**src/rtl/ic_identify_sequencer.sv**
```systemverilog
// Automatic part-identification sequencer: walks the logical function checker
// through every (tester, gate) candidate, samples pass/fail and reports matches.
module ic_identify_sequencer #(
    parameter int unsigned SETTLE_CYCLES = 100000010,
    parameter int unsigned NUM_GATES     = 6,
    parameter int unsigned STOP_ON_FIRST = 1
) (
    input  logic       clk,
    input  logic       rst,
    input  logic       start,
    input  logic       abort,
    input  logic       dut_pass,
    input  logic       dut_fail,
    output logic [2:0] tester_sel,
    output logic [2:0] gate_sel,
    output logic       busy,
    output logic       done,
    output logic       found,
    output logic [2:0] found_tester,
    output logic [2:0] found_gate,
    output logic [5:0] match_count,
    output logic [5:0] cand_index
);

    localparam int unsigned NUM_CAND = 1 + 4 * NUM_GATES;
    localparam int unsigned CNT_W    = (SETTLE_CYCLES > 1) ? $clog2(SETTLE_CYCLES) : 1;
    localparam logic [CNT_W-1:0] CNT_LAST  = CNT_W'(SETTLE_CYCLES - 1);
    localparam logic [5:0]       LAST_IDX  = 6'(NUM_CAND - 1);
    localparam logic [2:0]       LAST_GATE = 3'(NUM_GATES - 1);

    typedef enum logic [1:0] {
        IDLE,
        SETTLE,
        SAMPLE,
        DONE
    } state_t;

    state_t           state_q, state_d;
    logic [CNT_W-1:0] cnt_q, cnt_d;
    logic [2:0]       tester_q, tester_d;
    logic [2:0]       gate_q, gate_d;
    logic [5:0]       cand_q, cand_d;
    logic             busy_q, busy_d;
    logic             done_q, done_d;
    logic             found_q, found_d;
    logic [2:0]       ftester_q, ftester_d;
    logic [2:0]       fgate_q, fgate_d;
    logic [5:0]       mcount_q, mcount_d;

    logic match;
    logic stop;

    assign match = dut_pass & ~dut_fail;

    always_comb begin
        state_d   = state_q;
        cnt_d     = cnt_q;
        tester_d  = tester_q;
        gate_d    = gate_q;
        cand_d    = cand_q;
        busy_d    = busy_q;
        done_d    = done_q;
        found_d   = found_q;
        ftester_d = ftester_q;
        fgate_d   = fgate_q;
        mcount_d  = mcount_q;
        stop      = 1'b0;

        case (state_q)
            IDLE, DONE: begin
                if (start) begin
                    state_d   = SETTLE;
                    cnt_d     = '0;
                    tester_d  = '0;
                    gate_d    = '0;
                    cand_d    = '0;
                    busy_d    = 1'b1;
                    done_d    = 1'b0;
                    found_d   = 1'b0;
                    ftester_d = '0;
                    fgate_d   = '0;
                    mcount_d  = '0;
                end
            end

            SETTLE: begin
                if (cnt_q == CNT_LAST) begin
                    state_d = SAMPLE;
                end else begin
                    cnt_d = cnt_q + 1'b1;
                end
            end

            SAMPLE: begin
                if (match) begin
                    if (mcount_q != '1) begin
                        mcount_d = mcount_q + 6'd1;
                    end
                    if (!found_q) begin
                        found_d   = 1'b1;
                        ftester_d = tester_q;
                        fgate_d   = gate_q;
                    end
                end
                stop = (match && (STOP_ON_FIRST != 0)) || (cand_q == LAST_IDX);
                if (stop) begin
                    // Selects are left on the final candidate so the checker keeps showing it.
                    state_d = DONE;
                    busy_d  = 1'b0;
                    done_d  = 1'b1;
                end else begin
                    state_d = SETTLE;
                    cnt_d   = '0;
                    cand_d  = cand_q + 6'd1;
                    if (cand_q == '0) begin
                        tester_d = 3'd1;
                        gate_d   = '0;
                    end else if (gate_q == LAST_GATE) begin
                        tester_d = tester_q + 3'd1;
                        gate_d   = '0;
                    end else begin
                        gate_d = gate_q + 3'd1;
                    end
                end
            end

            default: state_d = IDLE;
        endcase

        // Abort outranks both start and the sample decision; ignored when already idle.
        if (abort && (state_q != IDLE)) begin
            state_d   = IDLE;
            cnt_d     = '0;
            tester_d  = '0;
            gate_d    = '0;
            cand_d    = '0;
            busy_d    = 1'b0;
            done_d    = 1'b0;
            found_d   = 1'b0;
            ftester_d = '0;
            fgate_d   = '0;
            mcount_d  = '0;
        end
    end

    always_ff @(posedge clk) begin
        if (rst) begin
            state_q   <= IDLE;
            cnt_q     <= '0;
            tester_q  <= '0;
            gate_q    <= '0;
            cand_q    <= '0;
            busy_q    <= 1'b0;
            done_q    <= 1'b0;
            found_q   <= 1'b0;
            ftester_q <= '0;
            fgate_q   <= '0;
            mcount_q  <= '0;
        end else begin
            state_q   <= state_d;
            cnt_q     <= cnt_d;
            tester_q  <= tester_d;
            gate_q    <= gate_d;
            cand_q    <= cand_d;
            busy_q    <= busy_d;
            done_q    <= done_d;
            found_q   <= found_d;
            ftester_q <= ftester_d;
            fgate_q   <= fgate_d;
            mcount_q  <= mcount_d;
        end
    end

    assign tester_sel   = tester_q;
    assign gate_sel     = gate_q;
    assign busy         = busy_q;
    assign done         = done_q;
    assign found        = found_q;
    assign found_tester = ftester_q;
    assign found_gate   = fgate_q;
    assign match_count  = mcount_q;
    assign cand_index   = cand_q;

endmodule

```
**config.mk**
```make
export PLATFORM = ihp-sg13g2
export DESIGN_NAME = ic_identify_sequencer
export DESIGN_NICKNAME = d
export VERILOG_FILES = /design/src/rtl/ic_identify_sequencer.sv
export SDC_FILE = /design/constraint.sdc
export NUM_CORES = 1
export LEC_CHECK = 0
export BUFFER_PORTS_ARGS = -buffer_cell sg13g2_buf_2
export CELL_PAD_IN_SITES_DETAIL_PLACEMENT = 0
export CELL_PAD_IN_SITES_GLOBAL_PLACEMENT = 1
export CORE_MARGIN = 20
export CORE_UTILIZATION = 47
export DETAILED_ROUTE_END_ITERATION = 10
export PLACE_DENSITY = 0.83
export SYNTH_ARGS = -nofsm -noshare
export SYNTH_HDL_FRONTEND = slang
export SYNTH_SLANG_ARGS = --single-unit
```
**constraint.sdc**
```tcl
create_clock -name clk -period 1.45 [get_ports clk]
set_input_delay 0.3625 -clock clk [delete_from_list [all_inputs] [get_ports clk]]
set_output_delay 0.3625 -clock clk [all_outputs]
set_load 0.05 [all_outputs]
```
---- After elaboration in Yosys (flattened, before gate mapping) ----
Index checks and enable logic that the tools add are counted.
cells by class
  reductions and logical operators ........ 16
  mux-type cells .......................... 37
  equal/unequal tests ..................... 16
  $add $sub $neg .......................... 5
  bitwise gates (word level) .............. 2
operators with widths
  operator                                        count
  two-way mux 27 bit                              3
  case mux 27 bit (3 select lines)                1
  two-way mux 3 bit                               11
  adder 27 x 1 -> 27 bit (second input constant)  1
  == test 27 bit (second input constant)          1
  two-way mux 6 bit                               4
  case mux 3 bit (2 select lines)                 4
  case mux 6 bit (2 select lines)                 2
  inequality test 2 bit (second input constant)   8
  adder 6 x 1 -> 6 bit (second input constant)    2
  AND reduction 3 bit                             4
  AND reduction 4 bit                             3
  adder 3 x 1 -> 3 bit (second input constant)    2
  == test 6 x 5 -> 1 bit (second input constant)  1
  logical NOT 6 bit                               1
  two-way mux 2 bit                               3
  inequality test 6 bit (second input constant)   1
  case mux 1 bit (2 select lines)                 3
  case mux 2 bit (3 select lines)                 1
  two-way mux 1 bit                               5
  == test 2 bit (second input constant)           2
  nonzero test 2 bit                              2
  OR reduction 2 bit                              2
  == test 3 bit (second input constant)           1
  8 further kinds                                 8
storage, ports and cells
  input bits .............................. 6
  output and inout port bits .............. 27
  register bits after elaboration ......... 56
  logic and storage cells ................. 87

---- Logic depth before layout (Yosys ltp) ----
Gate-level depths: netlist of run 1.
  word-level depth ........................ 5
  depth in mapped cells ................... 10
  mapped depth without buffers ............ 6

---- Worst setup path before layout of run 1 ----
No wires, ideal clock.
  kind .................................... reg2reg
  start point ............................. register cand_q[0] (netlist: cand_index[0])
  end point ............................... register cnt_q[22]
  arrival ................................. 1.266 ns
  stages on the path, launching flop included .. 10
  period minus slack after synthesis ...... 1.394 ns
  setup time .............................. 0.128 ns
  path buffers ............................ 3
  slack ................................... 0.056 ns
  required time ........................... 1.322 ns
  cell sequence ........................... dfrbpq_1 -> nor4_2 -> a21o_1 -> a21o_1 -> buf_1 -> or2_1 -> buf_8 -> buf_8 -> a21oi_1 -> o21ai_1
between the ends
  word-level cells in the longest chain between the ends .. 4
ends and longest elaborated chain
  what                                    RTL line  source
  start: declaration                      42        logic [5:0] cand_q, cand_d;
  start signal: assignment                164       cand_q <= cand_d;
  == test 6 x 5 -> 1 bit                  105       stop = (match && (STOP_ON_FIRST != 0)) || (cand_q == LAST_IDX);
  logical OR 1 bit                        105
  inequality test 2 bit (no source line)  -
  AND reduction 3 bit (no source line)    -
  end signal: assignment                  161       cnt_q <= cnt_d;
  end: declaration                        39        logic [CNT_W-1:0] cnt_q, cnt_d;
No other way between the ends.
A chain may end at the register's enable or synchronous reset.

---- Worst setup path after layout of run 1 ----
  start point ............................. register cnt_q[10]
  end point ............................... register cnt_q[24]
between the ends
  word-level cells in the longest chain between the ends .. 3
  elaborated cells on any way between the ends .. 6
  classes of those cells .................. add/sub (1); eq/ne (2); mux (2); reduce/logical (1)
ends and longest elaborated chain
  what                                                                            RTL line
  adder 27 x 1 -> 27 bit / == test 27 bit (equally long branches)                 90, 87
  two-way mux 27 bit / inequality test 2 bit (equally long branches)              -
  case mux 27 bit (3 select lines) / AND reduction 3 bit (equally long branches)  -
Parallel ways exist; a longest one is shown, timed or not. The select of a mux whose other input is x is not followed.

==> results.py, run 1 <==
metrics = {
    "clock_network": {
        "cts-buffers-inserted": 9,
        "clock_latency_ns": 0.24,
        "cts_root_buffer": "buf_4",
        "clk_pin_slew_ns": 0.05,
        "cts_buffer_depth": 2,
        "htreeDepth": 3,
        "cts_hold_buf": 0,
        "cts_tree": "done",
        "clock-sinks": 56,
    },
    "setup_path": {
        "arrival_ns": 1.49,
        "worstPathCellList": "buf_2 > and4_1 > nand3_1 > nor4_2 > buf_2 > and2_1 > nand4_1 > o21ai_1",
        "cp_common_cell": "buf_2",
        "crit_slowest_cell": "nor4_2",
        "critPathLaunch": "cnt_q[10]$_SDFFE_PP0P_",
        "slowest_delay_ns": 0.22,
        "critPathMaxFanout": 4,
        "endpoint_kind": "register",
        "worstSetupPathType": "reg2reg",
        "start_kind": "register",
        "crit_buf_inv": 2,
        "crit_family": "simple AND/OR/NAND/NOR gates",
        "cp.required_ns": 1.56,
        "rr_startpoint": "cnt_q[10]$_SDFFE_PP0P_",
        "regToRegSetupSlack_ns": 0.07,
    },
    "hold_path": {
        "hp-start": "done$_SDFFE_PP0P_",
        "hp-class": "reg2reg",
    },
    "synth": {
        "syn_area_mm2": 0.00566,
        "yosysSeqAreaShare_pct": 48.5,
        "synth_area_leaders": "dfrbpq_1, a21oi_1, nor2_1",
        "synth.distinct_cells": 33,
        "synth_top_area_cell": "dfrbpq_1",
        "ys.flop_type": "dfrbpq_1",
        "ys_seq_elements": 56,
        "yosys_warnings": 1,
        "synth_top_area_share_pct": 48.5,
        "avgSynthCellArea_um2": 15.9,
        "synthCells": 356,
    },
    "die": {
        "core_mm2": 0.0116,
        "dieArea_mm2": 0.0224,
        "n_tap_cell": 0,
        "chipWidth_um": 150,
        "initial_core_util_pct": 48.8,
        "fp-row-count": 28,
        "io_pins": 33,
        "fp.dieH_um": 150,
    },
    "global_routing": {
        "grt_start_max_net_pins": 9,
        "grtUsageTotal_pct": 6.61,
        "grt_pass1_vias": 2886,
        "grt.overflow.total": 0,
        "grt_first_pass_wirelength_mm": 17.0,
        "antenna_found_initial": 0,
    },
    "pwr": {
        "peakVddDrop_v": 0.00545,
        "p_leak_nw": 320,
        "pwr_density_cell_mw_per_mm2": 431,
    },
    "layout": {
        "mostFrequentLayoutCells": "tiehi, dfrbpq_1, buf_2",
        "utilization_pct": 58.4,
        "fin_nets": 500,
        "final_area_mm2": 0.00676,
        "antenna_cells": 0,
        "layout_commonest_cell": "tiehi",
        "post_layout_nonfiller_instances": 492,
        "area_growth_pct": 19.5,
        "drive_gt1_share_pct": 14.6,
    },
    "placement": {
        "numPlacedInstances": 480,
        "routabilityCongestion": 0.489,
        "io_buffer_count": 32,
        "post-dp-hpwl_mm": 8.07,
        "placed_cell_area_mm2": 0.00658,
    },
    "flow_run": {
        "maxCapViolations": 0,
    },
    "routing": {
        "postRouteWirelength_mm": 10.2,
        "drc": 0,
        "drtAntennaViolNets": 0,
        "drtPass1Iterations": 4,
        "wl_per_cell_um": 20.7,
        "num_vias": 2766,
        "drtIter0Drc": 173,
        "via_per_inst": 5.62,
    },
    "sta": {
        "rsz0062_at_grt": "true",
        "finalSetupViolations": 0,
        "fin_crit_sh_pct": 95.1,
        "setup_tns_ns": 0,
        "final.setup_skew_ns": 0.0114,
        "holdWs_ns": 0.296,
        "slew_headroom_pct": 87.1,
        "drv_fanout": 0,
        "max_clock_freq_mhz": 725,
        "finalCriticalPeriod_ns": 1.38,
        "timing.final.hold_violations": 0,
        "tightest_slew_ns": 0.324,
        "drv_slew": 0,
    },
    "status": {
        "status": "completed",
    },
}
## synth_stat cells, types with 2 or more instances
| cell | instances |
|---|---|
| a21o_1 | 6 |
| a21oi_1 | 38 |
| a22oi_1 | 12 |
| and2_1 | 7 |
| and3_1 | 8 |
| buf_1 | 10 |
| buf_2 | 4 |
| buf_4 | 2 |
| buf_8 | 3 |
| dfrbpq_1 | 56 |
| inv_1 | 13 |
| nand2_1 | 19 |
| nand2b_1 | 4 |
| nand3_1 | 20 |
| nand3b_1 | 11 |
| nand4_1 | 7 |
| nor2_1 | 40 |
| nor2b_1 | 13 |
| nor2b_2 | 2 |
| nor3_1 | 18 |
| nor4_1 | 11 |
| nor4_2 | 3 |
| o21ai_1 | 23 |
| or2_1 | 2 |
| or3_1 | 3 |
| xnor2_1 | 14 |
## tightest hold or removal path: stages (launching register included)
cell	delay, ns
dfrbpq_1	0.18
inv_1	0.03
a21oi_1	0.05
## path summary, 6_finish.rpt
| path | to | cells after the start |
|---|---|---|
| worst max-delay path | cnt_q[24]$_SDFFE_PP0P_ | 8 |
| worst min-delay path | done$_SDFFE_PP0P_ | 2 |
| worst max register to register | cnt_q[24]$_SDFFE_PP0P_ | 8 |
| worst min register to register | done$_SDFFE_PP0P_ | 2 |
## metal layers
metal   vias to the layer above  global-route usage, %  share of wire [%]  wire [um]
Metal1                     1519                      -                  -          -
Metal2                     1215                   17.1                 55       5660
Metal3                       32                   10.2                 43       4410
Metal4                        0                      0                1.4        139
Metal5                        -                      0                  0          0
## per-stage QoR
stage | worst slack [ns] | total power, mW
floorplan | 0.0559 | 2.32
global placement | 0.0186 | 2.39
detailed placement | 0.0102 | 2.39
CTS | 0.00751 | 2.93
global route | -0.0180 | 3.02
finish | 0.0712 | 2.91
## sequential cells by signal, indices dropped and copies added (netlist names)
name          flops
done              1
cand_index        6
cnt_q            27
gate_sel          3
found             1
tester_sel        3
found_gate        3
busy              1
found_tester      3
state_q           2
match_count       6
## cells by family after synthesis
family | share of synthesized area, %
flip-flops | 48.5
AO/OA/AOI/OAI | 13.7
AND/OR/NAND/NOR | 28.8
other | 0.128
buffers and inverters | 4.94
XOR/XNOR | 3.59
multiplexers | 0.321
## timing repair
action / in CTS / in global routing
setup buffers: 0 / 3
endpoints found under the setup margin: 1 / 27
gates resized for setup: 1 / 14
pin swaps: 0 / 9
## power by group
group	internal [mW]	total [mW]	switching, mW
Sequential	2.10	2.11	0.00986
Combinational	0.0917	0.257	0.165
Clock	0.229	0.547	0.318
Total	2.42	2.91	0.493
## layout make-up
cell class / count / area (um^2)
repair buffers: 91 / 769
flip-flops and latches: 56 / 2750
fillers: 673 / 4820
clock buffers: 9 / 131
multi-input cells: 267 / 2640
tie cells: 56 / 406
inverters: 13 / 70.8
Note: power is estimated with default switching activity, not from simulation.
==> inputs of run 2 (changes only) <==
CORE_ASPECT_RATIO = 0.8   (was default)
==> results.py, run 2 (synthesis results as in run 1) <==
metrics = {
    "flow_run": {
        "maxCapViolations": 0,
    },
    "routing": {
        "drtPass1Iterations": 4,
        "wl_per_cell_um": 21.3,
        "drtIter0Drc": 146,
        "drtAntennaViolNets": 0,
        "via_per_inst": 5.67,
        "drc": 0,
        "num_vias": 2731,
        "postRouteWirelength_mm": 10.2,
    },
    "setup_path": {
        "start_kind": "register",
        "worstPathCellList": "nor2b_2 > nand2_1 > nor4_2 > buf_2 > or2_1 > buf_1 > o21ai_1 > a21oi_1",
        "crit_buf_inv": 2,
        "worstSetupPathType": "reg2reg",
        "slowest_delay_ns": 0.25,
        "endpoint_kind": "register",
        "crit_family": "simple AND/OR/NAND/NOR gates",
        "crit_slowest_cell": "dfrbpq_1",
        "critPathMaxFanout": 7,
        "arrival_ns": 1.49,
        "cp.required_ns": 1.56,
    },
    "layout": {
        "multi_input_area_mm2": 0.00263,
        "antenna_cells": 0,
        "mostFrequentLayoutCells": "dfrbpq_1, tiehi, nor2_1",
        "final_area_mm2": 0.00671,
        "fin_nets": 490,
        "top_register": "cnt_q",
        "largest_register_ffs": 27,
        "fillers": 643,
        "seq_area_mm2": 0.00274,
        "post_layout_nonfiller_instances": 482,
        "area_growth_pct": 18.6,
        "drive_gt1_share_pct": 12.9,
    },
    "pwr": {
        "p_leak_nw": 325,
        "power_mw": 2.93,
        "pwr_density_cell_mw_per_mm2": 436,
        "peakVddDrop_v": 0.0106,
    },
    "die": {
        "chipWidth_um": 163,
        "io_pins": 33,
        "initial_core_util_pct": 48.9,
        "fp.dieH_um": 138,
        "n_tap_cell": 0,
        "core_mm2": 0.0116,
        "fp-row-count": 25,
        "dieArea_mm2": 0.0225,
    },
    "global_routing": {
        "grt.overflow.total": 0,
        "grtUsageTotal_pct": 6.33,
        "antenna_found_initial": 0,
        "grtUsagemetal4_pct": 0,
        "grt_start_max_net_pins": 9,
        "top_usage_layer": "Metal2",
        "grtUsagemetal3_pct": 11.2,
        "grt_first_pass_wirelength_mm": 16.6,
        "metal2_usage_pct": 14.5,
        "grt_pass1_vias": 2903,
    },
    "sta": {
        "drv_fanout": 0,
        "drv_slew": 0,
        "setup_tns_ns": 0,
        "final.setup_skew_ns": 0.00391,
        "holdWs_ns": 0.298,
        "max_clock_freq_mhz": 724,
        "slew_headroom_pct": 89.1,
        "timing.final.hold_violations": 0,
        "finalCriticalPeriod_ns": 1.38,
        "tightest_slew_ns": 0.274,
        "fin_crit_sh_pct": 95.2,
        "finalSetupViolations": 0,
    },
    "clock_network": {
        "clock-sinks": 56,
        "cts_buffer_depth": 2,
        "htreeDepth": 3,
        "clk_pin_slew_ns": 0.05,
        "clock_latency_ns": 0.24,
        "cts-buffers-inserted": 9,
        "cts_root_buffer": "buf_4",
        "cts_hold_buf": 0,
        "cts_tree": "done",
    },
    "placement": {
        "post-dp-hpwl_mm": 8.09,
        "routabilityCongestion": 0.481,
        "placed_cell_area_mm2": 0.00656,
        "io_buffer_count": 32,
        "numPlacedInstances": 471,
    },
    "status": {
        "status": "completed",
    },
    "hold_path": {
        "hp-class": "reg2reg",
    },
}
-- run 2: per-stage QoR --
stage | setup slack [ns] | utilization (%)
5_1_grt | -0.0200 | 58.0
3_5_place_dp | -0.00879 | 56.7
3_3_place_gp | 0.0635 | 56.7
2_1_floorplan | 0.0559 | -
4_1_cts | 0.0276 | 57.8
6_report | 0.0694 | 58.0
-- run 2: repair_timing --
action,in CTS,in global routing
setup buffers,0,2
resized for setup,0,4
endpoints found under the setup margin,0,33
hold endpoints to repair,0,0
-- run 2: metal layers --
metal	vias to the layer above	wire length [um]
Metal1	1499	-
Metal2	1213	5300
Metal3	19	4880
Metal4	0	54
Metal5	-	0
-- run 2: worst reg2reg max path, stage by stage, from the launching register on --
cell and delay [ns]:
dfrbpq_1 0.25, nor2b_2 0.20, nand2_1 0.09, nor4_2 0.15, buf_2 0.14, or2_1 0.14, buf_1 0.13, o21ai_1 0.08
a21oi_1 0.07
-- run 2: final timing paths --
path | endpoint | depth (start not counted) | start | slack (ns)
setup / recovery | cnt_q[25]$_SDFFE_PP0P_ | 8 | state_q[0]$_SDFFE_PP0P_ | 0.07
hold / removal | done$_SDFFE_PP0P_ | 2 | done$_SDFFE_PP0P_ | 0.30
setup reg to reg | cnt_q[25]$_SDFFE_PP0P_ | 8 | state_q[0]$_SDFFE_PP0P_ | 0.07
hold reg to reg | done$_SDFFE_PP0P_ | 2 | done$_SDFFE_PP0P_ | 0.30
-- run 2: report_power, final --
part	switching (mW)	internal, mW
Combinational	0.166	0.100
Clock	0.319	0.229
Sequential	0.0115	2.10
Total	0.497	2.43
-- run 2: cell type report --
| class | count | share of cell area (%) |
|---|---|---|
| tie cells | 56 | 6.06 |
| clock buffers | 9 | 1.95 |
| repair buffers | 81 | 10.9 |
| inverters | 13 | 1.05 |
| multi-input cells | 267 | 39.2 |
| flip-flops and latches | 56 | 40.9 |
